--- src/rtl/morse_tx_scheduler_pkg.sv ---
// Shared types and constants for the Morse terminal UART scheduler.
//   tx_state_e : scheduler FSM states
//   ASCII_CR/LF: line-ending bytes emitted between lines
package morse_tx_pkg;

  typedef enum logic [1:0] {
    IDLE = 2'd0,
    CHAR = 2'd1,
    CR   = 2'd2,
    LF   = 2'd3
  } tx_state_e;

  localparam logic [7:0] ASCII_CR = 8'h0D;
  localparam logic [7:0] ASCII_LF = 8'h0A;

endpackage

--- src/rtl/morse_tx_scheduler_if.sv ---
// Bundle between the decoder/ROM stage, the scheduler and the UART write port.
//   char_valid/char_data : decoded character strobe and byte
//   nl_req               : newline request strobe
//   clr_ovf              : clear the sticky overflow flag
//   tx_full              : UART transmit FIFO full (backpressure)
//   wr_uart/w_data       : UART write strobe and byte
//   busy/overflow/col    : scheduler status
// Modport slave is the scheduler; master is the surrounding environment.
interface morse_tx_scheduler_if;
  logic       char_valid;
  logic [7:0] char_data;
  logic       nl_req;
  logic       clr_ovf;
  logic       tx_full;
  logic       wr_uart;
  logic [7:0] w_data;
  logic       busy;
  logic       overflow;
  logic [7:0] col;

  modport slave (
    input  char_valid, char_data, nl_req, clr_ovf, tx_full,
    output wr_uart, w_data, busy, overflow, col
  );

  modport master (
    output char_valid, char_data, nl_req, clr_ovf, tx_full,
    input  wr_uart, w_data, busy, overflow, col
  );
endinterface

--- src/rtl/morse_tx_scheduler_queue.sv ---
// Show-ahead synchronous character FIFO, DEPTH x 8.
//   clk, reset : clock, synchronous active-high reset
//   push, din  : write request and byte (ignored when full unless popping)
//   pop        : remove head (ignored when empty)
//   dout       : current head byte
//   empty/full : occupancy flags; count: entries held (0..DEPTH)
module tx_char_queue #(
  parameter int DEPTH = 4
) (
  input  logic                     clk,
  input  logic                     reset,
  input  logic                     push,
  input  logic                     pop,
  input  logic [7:0]               din,
  output logic [7:0]               dout,
  output logic                     empty,
  output logic                     full,
  output logic [$clog2(DEPTH):0]   count
);
  localparam int AW = $clog2(DEPTH);
  localparam int CW = AW + 1;

  logic [7:0]    mem [DEPTH];
  logic [AW-1:0] rd_ptr;
  logic [AW-1:0] wr_ptr;
  logic          do_push;
  logic          do_pop;

  assign do_pop  = pop && !empty;
  // A pop in the same cycle frees a slot, so a full queue still accepts.
  assign do_push = push && (!full || do_pop);

  // NOTE: state registers use non-blocking assignments so every flop samples
  // pre-edge values regardless of statement order.
  always_ff @(posedge clk) begin
    if (reset) begin
      rd_ptr <= '0;
      wr_ptr <= '0;
      count  <= '0;
    end else begin
      if (do_push) wr_ptr <= wr_ptr + 1'b1;
      if (do_pop)  rd_ptr <= rd_ptr + 1'b1;
      count <= count + CW'(do_push) - CW'(do_pop);
    end
  end

  // NOTE: storage is deliberately not reset; pointers and count define
  // which entries are meaningful, so stale contents are never observed.
  always_ff @(posedge clk) begin
    if (do_push) mem[wr_ptr] <= din;
  end

  assign dout  = mem[rd_ptr];
  assign empty = (count == '0);
  assign full  = (count == CW'(DEPTH));
endmodule

--- src/rtl/morse_tx_scheduler.sv ---
// Arbitrates the shared UART write port between queued decoded characters
// and CR/LF line endings (on request and automatic at LINE_LEN columns).
//   clk, reset : clock, synchronous active-high reset
//   bus        : scheduler side of morse_tx_scheduler_if (see interface)
module morse_tx_scheduler
  import morse_tx_pkg::*;
#(
  parameter int DEPTH    = 4,
  parameter int LINE_LEN = 64
) (
  input  logic                 clk,
  input  logic                 reset,
  morse_tx_scheduler_if.slave  bus
);
  localparam logic [7:0] LINE_END = 8'(LINE_LEN);

  tx_state_e              state;
  logic [7:0]             w_data_q;
  logic [7:0]             col_q;
  logic                   nl_pending;
  logic                   overflow_q;

  logic [7:0]             q_head;
  logic                   q_empty;
  logic                   q_full;
  logic [$clog2(DEPTH):0] q_count;

  logic                   q_pop;
  logic                   drop;
  logic                   lf_write;
  logic [7:0]             col_inc;
  logic                   wrap;

  assign q_pop    = (state == CHAR) && !bus.tx_full;
  assign drop     = bus.char_valid && q_full && !q_pop;
  assign lf_write = (state == LF) && !bus.tx_full;
  assign col_inc  = col_q + 8'd1;
  assign wrap     = (col_inc == LINE_END);

  tx_char_queue #(.DEPTH(DEPTH)) u_queue (
    .clk   (clk),
    .reset (reset),
    .push  (bus.char_valid),
    .pop   (q_pop),
    .din   (bus.char_data),
    .dout  (q_head),
    .empty (q_empty),
    .full  (q_full),
    .count (q_count)
  );

  // w_data is registered on state entry; the queue head cannot change while
  // in CHAR because the only pop is the one that leaves CHAR.
  always_ff @(posedge clk) begin
    if (reset) begin
      state    <= IDLE;
      w_data_q <= 8'h00;
      col_q    <= 8'd0;
    end else begin
      case (state)
        IDLE: begin
          if (nl_pending) begin
            state    <= CR;
            w_data_q <= ASCII_CR;
          end else if (!q_empty) begin
            state    <= CHAR;
            w_data_q <= q_head;
          end
        end
        CHAR: begin
          if (!bus.tx_full) begin
            // Column wraps to 0 on the write that completes the line, so col
            // never reports LINE_LEN; the auto CR/LF goes out immediately.
            col_q <= wrap ? 8'd0 : col_inc;
            if (wrap) begin
              state    <= CR;
              w_data_q <= ASCII_CR;
            end else begin
              state    <= IDLE;
              w_data_q <= 8'h00;
            end
          end
        end
        CR: begin
          if (!bus.tx_full) begin
            state    <= LF;
            w_data_q <= ASCII_LF;
          end
        end
        LF: begin
          if (!bus.tx_full) begin
            state    <= IDLE;
            w_data_q <= 8'h00;
            col_q    <= 8'd0;
          end
        end
        default: begin
          state    <= IDLE;
          w_data_q <= 8'h00;
        end
      endcase
    end
  end

  // A request coinciding with the LF write survives, yielding a second CR/LF.
  always_ff @(posedge clk) begin
    if (reset)            nl_pending <= 1'b0;
    else if (bus.nl_req)  nl_pending <= 1'b1;
    else if (lf_write)    nl_pending <= 1'b0;
  end

  // A drop in the same cycle as the clear keeps the flag set.
  always_ff @(posedge clk) begin
    if (reset)            overflow_q <= 1'b0;
    else if (drop)        overflow_q <= 1'b1;
    else if (bus.clr_ovf) overflow_q <= 1'b0;
  end

  assign bus.wr_uart  = (state != IDLE) && !bus.tx_full;
  assign bus.w_data   = w_data_q;
  assign bus.col      = col_q;
  assign bus.overflow = overflow_q;
  assign bus.busy     = (state != IDLE) || (q_count != '0) || nl_pending;
endmodule

--- src/flat_wrapper.sv ---
// flat-port wrapper written by rule: the top's interface ports become plain ports
module morse_tx_scheduler_flat import morse_tx_pkg::*;
#(
  parameter int DEPTH    = 4,
  parameter int LINE_LEN = 64
)
  (clk, reset, bus_char_valid, bus_char_data, bus_nl_req, bus_clr_ovf, bus_tx_full, bus_wr_uart, bus_w_data, bus_busy, bus_overflow, bus_col);
  morse_tx_scheduler_if bus_i ();
  input  logic clk;
  input  logic reset;
  input wire logic [$bits(bus_i.char_valid)-1:0] bus_char_valid;
  input wire logic [$bits(bus_i.char_data)-1:0] bus_char_data;
  input wire logic [$bits(bus_i.nl_req)-1:0] bus_nl_req;
  input wire logic [$bits(bus_i.clr_ovf)-1:0] bus_clr_ovf;
  input wire logic [$bits(bus_i.tx_full)-1:0] bus_tx_full;
  output wire logic [$bits(bus_i.wr_uart)-1:0] bus_wr_uart;
  output wire logic [$bits(bus_i.w_data)-1:0] bus_w_data;
  output wire logic [$bits(bus_i.busy)-1:0] bus_busy;
  output wire logic [$bits(bus_i.overflow)-1:0] bus_overflow;
  output wire logic [$bits(bus_i.col)-1:0] bus_col;
  assign bus_i.char_valid = bus_char_valid;
  assign bus_i.char_data = bus_char_data;
  assign bus_i.nl_req = bus_nl_req;
  assign bus_i.clr_ovf = bus_clr_ovf;
  assign bus_i.tx_full = bus_tx_full;
  assign bus_wr_uart = bus_i.wr_uart;
  assign bus_w_data = bus_i.w_data;
  assign bus_busy = bus_i.busy;
  assign bus_overflow = bus_i.overflow;
  assign bus_col = bus_i.col;
  morse_tx_scheduler #(.DEPTH(DEPTH), .LINE_LEN(LINE_LEN)) u_core (.clk(clk), .reset(reset), .bus(bus_i));
endmodule
--- config.mk ---
export PLATFORM = asap7
export DESIGN_NAME = morse_tx_scheduler_flat
export DESIGN_NICKNAME = d
export VERILOG_FILES = /design/src/rtl/morse_tx_scheduler_pkg.sv /design/src/rtl/morse_tx_scheduler_if.sv /design/src/rtl/morse_tx_scheduler_queue.sv /design/src/rtl/morse_tx_scheduler.sv /design/src/flat_wrapper.sv
export SDC_FILE = /design/constraint.sdc
export NUM_CORES = 1
export LEC_CHECK = 0
export ABC_CLOCK_PERIOD_IN_PS = 329
export BUFFER_PORTS_ARGS = -buffer_cell BUFx4_ASAP7_75t_R
export CELL_PAD_IN_SITES_DETAIL_PLACEMENT = 0
export CELL_PAD_IN_SITES_GLOBAL_PLACEMENT = 2
export CORE_MARGIN = 1
export CORE_UTILIZATION = 35
export CORNER = TC
export DETAILED_ROUTE_END_ITERATION = 16
export PLACE_DENSITY_LB_ADDON = 0.1
export SLEW_MARGIN = 25
export SYNTH_ARGS = -nofsm -noshare
export SYNTH_HDL_FRONTEND = slang
export SYNTH_SLANG_ARGS = --single-unit
export TNS_END_PERCENT = 10
--- constraint.sdc ---
# times in ps, capacitances in fF
create_clock -name clk -period 329 [get_ports clk]
set_clock_uncertainty 5 [all_clocks]
set_input_delay 49.35 -clock clk [delete_from_list [all_inputs] [get_ports clk]]
set_output_delay 49.35 -clock clk [all_outputs]
set_load 1 [all_outputs]
==> impl_metrics.csv, run 1 <==
group,metric,value,unit
outcome,status,"finished, final reports clean",
setup_path,cp-end-kind,"register",
setup_path,r2r_start,"u_core.u_queue.count[0]",
drt,drtAntennaViolNets,0,
sta,hold_violations,0,
global_route,grt_pass1_vias,2765,
drt,drt-total-wl,809,um
placement,place_inst,444,
setup_path,ff2ff_setup_slack,11,ps
power_and_ir_drop,powerDensity,19700,mW/mm^2
sta,setup-tns-final,0,ps
cells_and_area,drive_above_1_share,41.4,%
drt,vias_per_cell,6.17,
synthesis,synth_seq_area_share,41.0,%
setup_path,worstPathArrival,366,ps
synthesis,netlist.area_leader.share,41.0,%
setup_path,critPathBufInv,0,
floorplanning,ios,33,
drt,wl_m4,34,um
sta,fin_crit_sh,96.8,%
sta,maxSlewHeadroom,76.9,%
synthesis,syn-num-nets,349,
sta,fmax,3.14,GHz
setup_path,worstSetupStartpoint,"u_core.u_queue.count[0]",
cts,cts-hold-fix-buffers,0,
drt,vias,2834,
cts,clk_transition_reported_paths,20,ps
cts,cts_made_buffers,9,
cts,clockBufferDepth,2,
floorplanning,die_width,13.1,um
cts,cts_sinks,61,
sta,setup_viol,0,
setup_path,r2r-end,"u_core.u_queue.count[2]",
global_route,grt_pass1_wl,1.35,mm
cts,htreeDepth,3,
cts,cts_setup_buffers,0,
floorplanning,start_util,36.3,%
setup_path,crit_path_start_kind,"register",
cts,clk_latency,61,ps
placement,place.gp.congestion,0.528,
synthesis,synth_seq_cells,61,
power_and_ir_drop,peakVddDrop,4860,uV
hold_path,hp-class,"primary input to register",
setup_path,max_stage_delay,65,ps
synthesis,synthDistinctLibCells,32,
drt,drtIter0Drc,60,
global_route,grtUsageTotal,6.12,%
floorplanning,die_h,13.1,um
floorplanning,fp-row-count,40,
setup_path,crit_type,"register to register",
drt,wire_per_inst,1.76,um
setup_path,crit_end,"u_core.u_queue.count[2]",
sta,worst_pin_slew,73.9,ps
cells_and_area,nFillCells,657,
placement,pre_cts_ws,-0.608,ps
sta,fin_ws,10.6,ps
cells_and_area,antenna_cells,0,
sta,fin_hold_ws,7.57,ps
sta,min_period,318,ps
setup_path,path_depth,8,
setup_path,slowest_stage,"DFFHQNx1",
placement,hpwlAfterDp,584,um
setup_path,path_max_fanout,4,
cells_and_area,nNetsFinal,390,
drt,wl_m2,399,um
cells_and_area,syn2layout_area_growth,14.2,%
floorplanning,fp.coreArea,120,um^2
sta,grt_setup_unrepaired,"no",
setup_path,cp_data_required_time,376,ps
cts,cts_root_buf,"BUFx4",
setup_path,cp_top_family,"simple AND/OR/NAND/NOR gates",
synthesis,syn_area,43.4,um^2
global_route,overflow,0,
drt,dr.pass1.iters,3,
synthesis,ys_warn_count,1,
job,cap_violations,0,
cts,cts_tree,"done",
synthesis,syn-mean-instance-area,0.130,um^2
cts,postCtsResizedCells,0,
synthesis,synthTopCellsByArea,"DFFHQNx1 41%, OA21x2 10%, NAND2x1 9.3%",
sta,drv_slew,0,
drt,wl_m3,346,um
global_route,grt_start_max_net_pins,22,
power_and_ir_drop,power.leakage,45.0,nW
synthesis,syn_inst,334,
setup_path,path_cells,"AND2x2, OA211x2, OR3x1, AO21x1, FAx1, XNOR2x2, XNOR2x2, AND2x2",
setup_path,reg2reg_depth,8,
placement,portBuffers,32,
cells_and_area,final_cell_count_no_fill,459,
drt,drc,0,
synthesis,yosysTopAreaCell,"DFFHQNx1",
floorplanning,die-area,173,um^2
where the power goes:
group          switching (mW)  internal, mW  leakage (nW)  total (mW)
clock                  0.0776        0.0701          1.63       0.148
combinational           0.167         0.239          29.7       0.406
sequential             0.0573         0.364          13.7       0.421
total                   0.302         0.673          45.0       0.975
registers in the layout (all words and copies together), names as in the netlist, named ones only:
signal and flops:
u_core.bus.col 8, u_core.bus.overflow 1, u_core.bus.w_data 8, u_core.nl_pending 1, u_core.state 2, u_core.u_queue.count 3, u_core.u_queue.mem 32, u_core.u_queue.rd_ptr 2
u_core.u_queue.wr_ptr 2
cell usage after synthesis:
cell / number
XNOR2x2: 4
OA21x2: 44
INVx1: 44
OA211x2: 14
AO22x1: 3
OAI22x1: 1
XOR2x2: 1
NAND3x1: 1
BUFx2: 9
AND3x1: 4
NAND2x1: 46
AOI22x1: 1
OR4x1: 5
DFFHQNx1: 61
OR3x1: 7
AO21x1: 24
AO32x1: 1
NOR2x1: 5
AND4x1: 5
OR5x1: 1
AOI211x1: 1
BUFx6f: 6
FAx1: 1
OR2x2: 3
AOI21x1: 4
NAND2x2: 1
OAI21x1: 3
AND5x1: 2
AOI221x1: 2
AND2x2: 25
BUFx12f: 4
OR4x2: 1
cell usage in the layout, fill, tap and decap left out, drive strengths merged, types with 2 or more instances in the layout:
| cell | synthesis | final |
|---|---|---|
| DFFHQN | 61 | 61 |
| BUF | 19 | 63 |
| AND4 | 5 | 5 |
| AO22 | 3 | 3 |
| AOI221 | 2 | 2 |
| OA211 | 14 | 14 |
| AND3 | 4 | 4 |
| AOI21 | 4 | 4 |
| OR4 | 6 | 6 |
| AO21 | 24 | 24 |
| NOR2 | 5 | 5 |
| OA21 | 44 | 44 |
| INV | 44 | 45 |
| OR3 | 7 | 7 |
| XNOR2 | 4 | 4 |
| OAI21 | 3 | 3 |
| AND2 | 25 | 25 |
| OR2 | 3 | 3 |
| NAND2 | 47 | 47 |
| AND5 | 2 | 2 |
cells by family after synthesis:
family          after synthesis  share of synthesized area [%]
fa+ha+maj                     1                          0.470
compound gates               98                           24.0
buf+inv                      63                           10.4
xor+xnor                      5                           1.85
flops                        61                           41.0
simple gates                106                           22.3
metrics by stage:
step	utilization (%)	power [mW]	instance area, um^2
global route	41.5	1.02	49.6
global placement	40.3	0.841	48.1
CTS	41.5	0.985	49.6
floorplan	-	0.783	43.4
finish	41.5	0.975	49.6
detailed placement	40.3	0.841	48.1
worst min-delay path by stage:
stage,startpoint,slack [ps],endpoint,depth (start not counted)
after global placement,u_core.bus.w_data[2],56,u_core.bus.w_data[2],1
after global routing,reset,3,u_core.bus.col[3],2
after CTS,reset,5,u_core.bus.col[3],2
after detailed placement,u_core.bus.w_data[2],58,u_core.bus.w_data[2],1
after floorplan,u_core.bus.w_data[0],54,u_core.bus.w_data[0],1
final,reset,8,u_core.bus.col[3],2
final cells by class:
type / instances / area [um^2] / area share [%]
timing repair buffer: 49 / 4.99 / 10.1
sequential: 61 / 17.8 / 35.9
multi-input combinational: 210 / 21.1 / 42.6
clock buffer: 14 / 1.37 / 2.76
inverter: 44 / 1.92 / 3.88
tap: 80 / 2.33 / 4.71
clock inverter: 1 / 0.0729 / 0.147
routing by layer:
metal	GRT usage, %	share of wire [%]	up-vias
M1	-	-	1188
M2	15.1	49	1545
M3	10.4	43	72
M4	1.90	4.2	29
M5	2.80	3.6	0
M6	0	0	0
M7	0	0	-
Note: power is estimated with default switching activity, not from simulation.
==> run 2: changes to the inputs <==
--- a/config.mk
+++ b/config.mk
@@ -9,7 +9,7 @@
 export BUFFER_PORTS_ARGS = -buffer_cell BUFx4_ASAP7_75t_R
 export CELL_PAD_IN_SITES_DETAIL_PLACEMENT = 0
 export CELL_PAD_IN_SITES_GLOBAL_PLACEMENT = 2
-export CORE_MARGIN = 1
+export CORE_MARGIN = 3
 export CORE_UTILIZATION = 35
 export CORNER = TC
 export DETAILED_ROUTE_END_ITERATION = 16
==> run 2 against run 1 <==
Global-route usage down 2.5 points. Sequential power about the same. Final cell count is 0.22% lower. Clock-buffer cell count is 1 higher. Worst setup slack lost 1.3 ps. Register-to-register slack hardly changed. Combinational power about the same. Sequential share of layout area hardly changed. Maximum frequency is 0.42% lower. Non-clock buffer count shrank 1. Hold slack got worse by 0.87 ps. Critical path depth did not move. Critical endpoint unchanged. Largest power group unchanged.
==> impl_metrics.csv, run 2 (synthesized netlist as in run 1, its figures left out) <==
group,metric,value,unit
outcome,status,"finished, final reports clean",
placement,place_inst,443,
sta,worst_pin_slew,102,ps
cells_and_area,final_util,41.5,%
setup_path,worstSetupStartpoint,"u_core.u_queue.count[1]",
setup_path,path_cells,"AND2x2, OA211x2, OR3x1, AO21x1, FAx1, XNOR2x2, XNOR2x2, AND2x2",
cts,clockBufferDepth,2,
floorplanning,fp-row-count,40,
cells_and_area,layout_common_cells,"61 x DFFHQNx1, 46 x NAND2x1, 44 x INVx1, 44 x OA21x2, 41 x BUFx4",
drt,drtIter0Drc,51,
power_and_ir_drop,powerDensity,20000,mW/mm^2
cts,cts_tree,"done",
placement,hpwlAfterDp,637,um
setup_path,cp_data_required_time,377,ps
hold_path,hp-class,"primary input to register",
drt,wl_m4,57,um
sta,fmax,3.13,GHz
drt,wl_m3,370,um
cts,cts-hold-fix-buffers,0,
sta,setup_viol,0,
cts,cts_root_buf,"BUFx4",
drt,drtAntennaViolNets,0,
cts,cts_sinks,61,
cts,clk_latency,62,ps
placement,portBuffers,32,
setup_path,worstPathArrival,367,ps
setup_path,reg2reg_depth,8,
global_route,grt_pass1_vias,2664,
sta,drv_slew,0,
global_route,grt_pass1_wl,1.37,mm
hold_path,whs_path_depth,2,
cells_and_area,syn2layout_area_growth,14.3,%
cells_and_area,nNetsFinal,389,
setup_path,cp-end-kind,"register",
cells_and_area,final_common_cell,"DFFHQNx1",
cts,cts_made_buffers,9,
cells_and_area,antenna_cells,0,
setup_path,cp_top_family,"simple AND/OR/NAND/NOR gates",
setup_path,path_depth,8,
cells_and_area,largest_reg_flops,32,
floorplanning,die_width,17.1,um
setup_path,critPathBufInv,0,
drt,dr.pass1.iters,3,
cts,htreeDepth,3,
global_route,overflow,0,
drt,vias_per_cell,6.10,
power_and_ir_drop,power.leakage,45.0,nW
drt,wl_m2,397,um
floorplanning,die_h,17.1,um
placement,place.gp.congestion,0.523,
sta,fin_ws,9.24,ps
cells_and_area,final_cell_count_no_fill,458,
sta,grt_setup_unrepaired,"no",
setup_path,ff2ff_setup_slack,9,ps
cells_and_area,nFillCells,643,
sta,fin_hold_ws,6.69,ps
cts,cts_setup_buffers,0,
setup_path,slowest_stage,"DFFHQNx1",
sta,fin_crit_sh,97.2,%
global_route,grtUsageTotal,3.66,%
placement,pre_cts_ws,-4.47,ps
job,cap_violations,0,
sta,min_period,320,ps
sta,setup-tns-final,0,ps
drt,drt-total-wl,858,um
drt,drc,0,
cts,postCtsResizedCells,0,
setup_path,path_max_fanout,4,
drt,wire_per_inst,1.87,um
floorplanning,start_util,36.3,%
cells_and_area,drive_above_1_share,41.3,%
cells_and_area,top_register,"u_core.u_queue.mem",
hold_path,hp-start,"reset",
floorplanning,ios,33,
floorplanning,fp.coreArea,120,um^2
setup_path,crit_path_start_kind,"register",
global_route,grt_start_max_net_pins,22,
floorplanning,die-area,294,um^2
sta,maxSlewHeadroom,68.1,%
setup_path,crit_type,"register to register",
sta,hold_violations,0,
drt,vias,2793,
setup_path,max_stage_delay,66,ps
power_and_ir_drop,peakVddDrop,5270,uV
setup_path,r2r_start,"u_core.u_queue.count[1]",
cts,clk_transition_reported_paths,20,ps
-- run 2: cell types whose count changed in the layout (fill, tap and decap cells not counted) --
cell	previous run	this run
BUFx10	0	2
BUFx6f	4	2
BUFx3	13	14
BUFx4f	2	1
INVx3	1	0
-- run 2: power breakdown --
group	internal, mW	total (mW)	switching [mW]
clock network	0.0887	0.165	0.0759
logic	0.238	0.406	0.168
registers	0.364	0.421	0.0570
total	0.690	0.991	0.301
-- run 2: worst register-to-register path, stage by stage, from the launching register on --
cell	delay [ps]
DFFHQNx1	66
AND2x2	29
OA211x2	37
OR3x1	34
AO21x1	28
FAx1	26
XNOR2x2	41
XNOR2x2	28
AND2x2	19
-- run 2: area by class of cell --
cell class                 count  area (um^2)  share of cell area [%]
timing repair buffer          48         4.78                    9.64
tap                           80         2.33                    4.70
multi-input combinational    210         21.1                    42.5
clock buffer                  15         1.66                    3.35
inverter                      44         1.92                    3.88
sequential                    61         17.8                    35.9
-- run 2: through the flow --
| stage | area (um^2) | power, mW |
|---|---|---|
| after floorplan | 43.4 | 0.783 |
| final | 49.6 | 0.991 |
| after global placement | 47.9 | 0.841 |
| after CTS | 49.6 | 1.00 |
| after detailed placement | 47.9 | 0.841 |
| after global routing | 49.6 | 1.03 |
-- run 2: layer usage --
| layer | vias up | track usage [%] | part of all wire (%) |
|---|---|---|---|
| M1 | 1186 | - | - |
| M2 | 1491 | 8.55 | 46 |
| M3 | 85 | 6.28 | 43 |
| M4 | 31 | 1.52 | 6.6 |
| M5 | 0 | 1.63 | 3.8 |
| M6 | 0 | 0 | 0 |
| M7 | - | 0 | 0 |
-- run 2: final timing paths --
path,endpoint
worst max-delay path,u_core.u_queue.count[2]
worst min-delay path,u_core.bus.col[4]
worst max register to register,u_core.u_queue.count[2]
worst min register to register,u_core.bus.w_data[0]
==> run 3: changes to the inputs <==
--- a/config.mk
+++ b/config.mk
@@ -5,15 +5,16 @@
 export SDC_FILE = /design/constraint.sdc
 export NUM_CORES = 1
 export LEC_CHECK = 0
-export ABC_CLOCK_PERIOD_IN_PS = 329
+export ABC_CLOCK_PERIOD_IN_PS = 340
 export BUFFER_PORTS_ARGS = -buffer_cell BUFx4_ASAP7_75t_R
 export CELL_PAD_IN_SITES_DETAIL_PLACEMENT = 0
 export CELL_PAD_IN_SITES_GLOBAL_PLACEMENT = 2
 export CORE_MARGIN = 3
-export CORE_UTILIZATION = 35
+export CORE_UTILIZATION = 39
 export CORNER = TC
 export DETAILED_ROUTE_END_ITERATION = 16
-export PLACE_DENSITY_LB_ADDON = 0.1
+export PLACE_DENSITY = 0.81
+export RECOVER_POWER = 50
 export SLEW_MARGIN = 25
 export SYNTH_ARGS = -nofsm -noshare
 export SYNTH_HDL_FRONTEND = slang
==> constraint.sdc (replaced) <==
# times in ps, capacitances in fF
create_clock -name clk -period 340 [get_ports clk]
set_clock_uncertainty 5 [all_clocks]
set_input_delay 51 -clock clk [delete_from_list [all_inputs] [get_ports clk]]
set_output_delay 51 -clock clk [all_outputs]
set_load 1 [all_outputs]
==> run 3 against run 2 <==
Critical path depth stayed put. Hold slack worse by 2.6 ps. Clock power is 4% lower. Combinational power is 5.4% lower. Final cell count is 1.1% lower. Maximum frequency is 1.4% lower. Total power is 4.2% lower. Sequential cell count stayed put. Die area is 6.7% lower. Via count is 1.9% higher. Final area is 0.91% lower. Critical endpoint unchanged.
==> impl_metrics.csv, run 3 (synthesized netlist as in run 1, its figures left out) <==
group,metric,value,unit
placement,dpl_cell_area,47.5,um^2
cts,clk_transition_reported_paths,32,ps
setup_path,cp-end-kind,"register",
cells_and_area,final_cell_count_no_fill,453,
setup_path,r2r_start,"u_core.u_queue.count[1]",
outcome,status,"finished, final reports clean",
drt,drtAntennaViolNets,0,
cells_and_area,syn2layout_area_growth,13.2,%
drt,wl_m4,57,um
sta,fin_ws,15.7,ps
global_route,grt_start_max_net_pins,18,
global_route,busiest_layer,"M2",
job,cap_violations,0,
sta,min_period,324,ps
global_route,m2_usage,8.53,%
cts,cts_root_buf,"BUFx2",
global_route,use_m4,1.38,%
setup_path,worstSetupStartpoint,"u_core.u_queue.count[1]",
power_and_ir_drop,power.leakage,44.1,nW
cts,cts_made_buffers,9,
setup_path,slowest_stage,"DFFHQNx1",
cells_and_area,nNetsFinal,387,
cells_and_area,largest_reg_flops,32,
cells_and_area,final_util,45.7,%
floorplanning,fp-row-count,38,
setup_path,worstPathArrival,374,ps
setup_path,path_cells,"AND2x2, OA211x2, OR3x1, AO21x1, FAx1, XNOR2x2, XNOR2x2, AND2x2",
cells_and_area,top_register,"u_core.u_queue.mem",
setup_path,max_stage_delay,73,ps
global_route,overflow,0,
cells_and_area,layout_common_cells,"61 x DFFHQNx1, 46 x NAND2x1, 44 x INVx1, 44 x OA21x2, 32 x BUFx4",
drt,vias,2847,
placement,hpwlAfterDp,605,um
sta,worst_pin_slew,81.8,ps
placement,place.gp.congestion,0.502,
global_route,grt_pass1_vias,2562,
cts,cts_tree,"done",
setup_path,ff2ff_setup_slack,16,ps
drt,vias_per_cell,6.28,
sta,hold_violations,0,
cells_and_area,final_common_cell,"DFFHQNx1",
drt,wl_m3,362,um
setup_path,crit_end,"u_core.u_queue.count[2]",
cells_and_area,stdcell_area,49.1,um^2
sta,grt_setup_unrepaired,"no",
setup_path,r2r-end,"u_core.u_queue.count[2]",
floorplanning,die-area,274,um^2
cells_and_area,antenna_cells,0,
drt,wl_m2,379,um
sta,fin_crit_sh,95.4,%
drt,drc,0,
cts,clockBufferDepth,2,
setup_path,reg2reg_depth,8,
sta,maxSlewHeadroom,74.4,%
sta,fmax,3.08,GHz
power_and_ir_drop,powerDensity,19300,mW/mm^2
setup_path,cp_data_required_time,390,ps
global_route,grt_pass1_wl,1.29,mm
drt,drtIter0Drc,63,
floorplanning,die_width,16.5,um
setup_path,path_max_fanout,5,
global_route,grtUsageTotal,3.66,%
drt,wire_per_inst,1.82,um
sta,fin_hold_ws,4.09,ps
cts,cts-hold-fix-buffers,0,
floorplanning,die_h,16.5,um
drt,dr.pass1.iters,4,
placement,pre_cts_ws,6.44,ps
cts,cts_setup_buffers,0,
cts,clk_latency,62,ps
setup_path,crit_path_start_kind,"register",
drt,drt-total-wl,824,um
cts,cts_sinks,61,
global_route,grtUsagem3,6.44,%
hold_path,hp-class,"primary input to register",
floorplanning,start_util,40.4,%
cells_and_area,drive_above_1_share,41.1,%
placement,place_inst,437,
power_and_ir_drop,peakVddDrop,4560,uV
placement,portBuffers,32,
floorplanning,ios,33,
setup_path,crit_type,"register to register",
cts,postCtsResizedCells,0,
sta,setup_viol,0,
cts,htreeDepth,3,
floorplanning,fp.coreArea,107,um^2
sta,drv_slew,0,
-- run 3: cell types whose count changed in the layout (fill, tap and decap cells not counted) --
| cell | previous run | this run |
|---|---|---|
| BUFx10 | 2 | 3 |
| BUFx3 | 14 | 9 |
| INVx3 | 0 | 1 |
| BUFx4 | 41 | 32 |
| BUFx6f | 2 | 0 |
| BUFx4f | 1 | 3 |
| BUFx2 | 3 | 14 |
-- run 3: metal layers --
| metal | part of all wire [%] | vias to the layer above |
|---|---|---|
| M1 | - | 1183 |
| M7 | 0 | - |
| M6 | 0 | 0 |
| M2 | 46 | 1536 |
| M4 | 6.9 | 27 |
| M5 | 3.0 | 0 |
| M3 | 44 | 101 |
-- run 3: worst min-delay path by stage --
stage	from	endpoint	slack, ps	depth (start not counted)
after global routing	reset	u_core.bus.col[5]	0.02	2
final	reset	u_core.bus.col[4]	4	2
after global placement	u_core.bus.w_data[2]	u_core.bus.w_data[2]	56	1
after floorplan	u_core.bus.w_data[0]	u_core.bus.w_data[0]	54	1
after detailed placement	u_core.bus.w_data[0]	u_core.bus.w_data[0]	57	1
after CTS	reset	u_core.bus.col[4]	2	2
-- run 3: where the power goes --
group | switching (mW) | leakage, nW | total (mW) | internal [mW]
clock | 0.0784 | 2.02 | 0.159 | 0.0802
sequential | 0.0572 | 13.7 | 0.408 | 0.351
combinational | 0.159 | 28.3 | 0.384 | 0.225
-- run 3: layout make-up --
cell class              count  area [um^2]
clock buffers              15         1.62
fillers                   596         58.3
clock inverters             1       0.0729
inverters                  44         1.92
multi-input cells         210         21.1
repair buffers             46         4.42
well taps                  76         2.22
flip-flops and latches     61         17.8
-- run 3: stage by stage --
step / total power, mW / setup TNS [ps]
after floorplan: 0.757 / -14.4
after global placement: 0.806 / 0
after detailed placement: 0.806 / 0
after CTS: 0.959 / 0
after global routing: 0.987 / 0
final: 0.950 / 0
-- run 3: worst max-delay path: cells and delay by family (launching register included) --
kind,cells,cell delay (ps)
adders and majority gates,1,26
xor gates and xnor gates,2,68
and+or+nand+nor,3,81
DFF,1,73
AOI/OAI and AO/OA,2,64
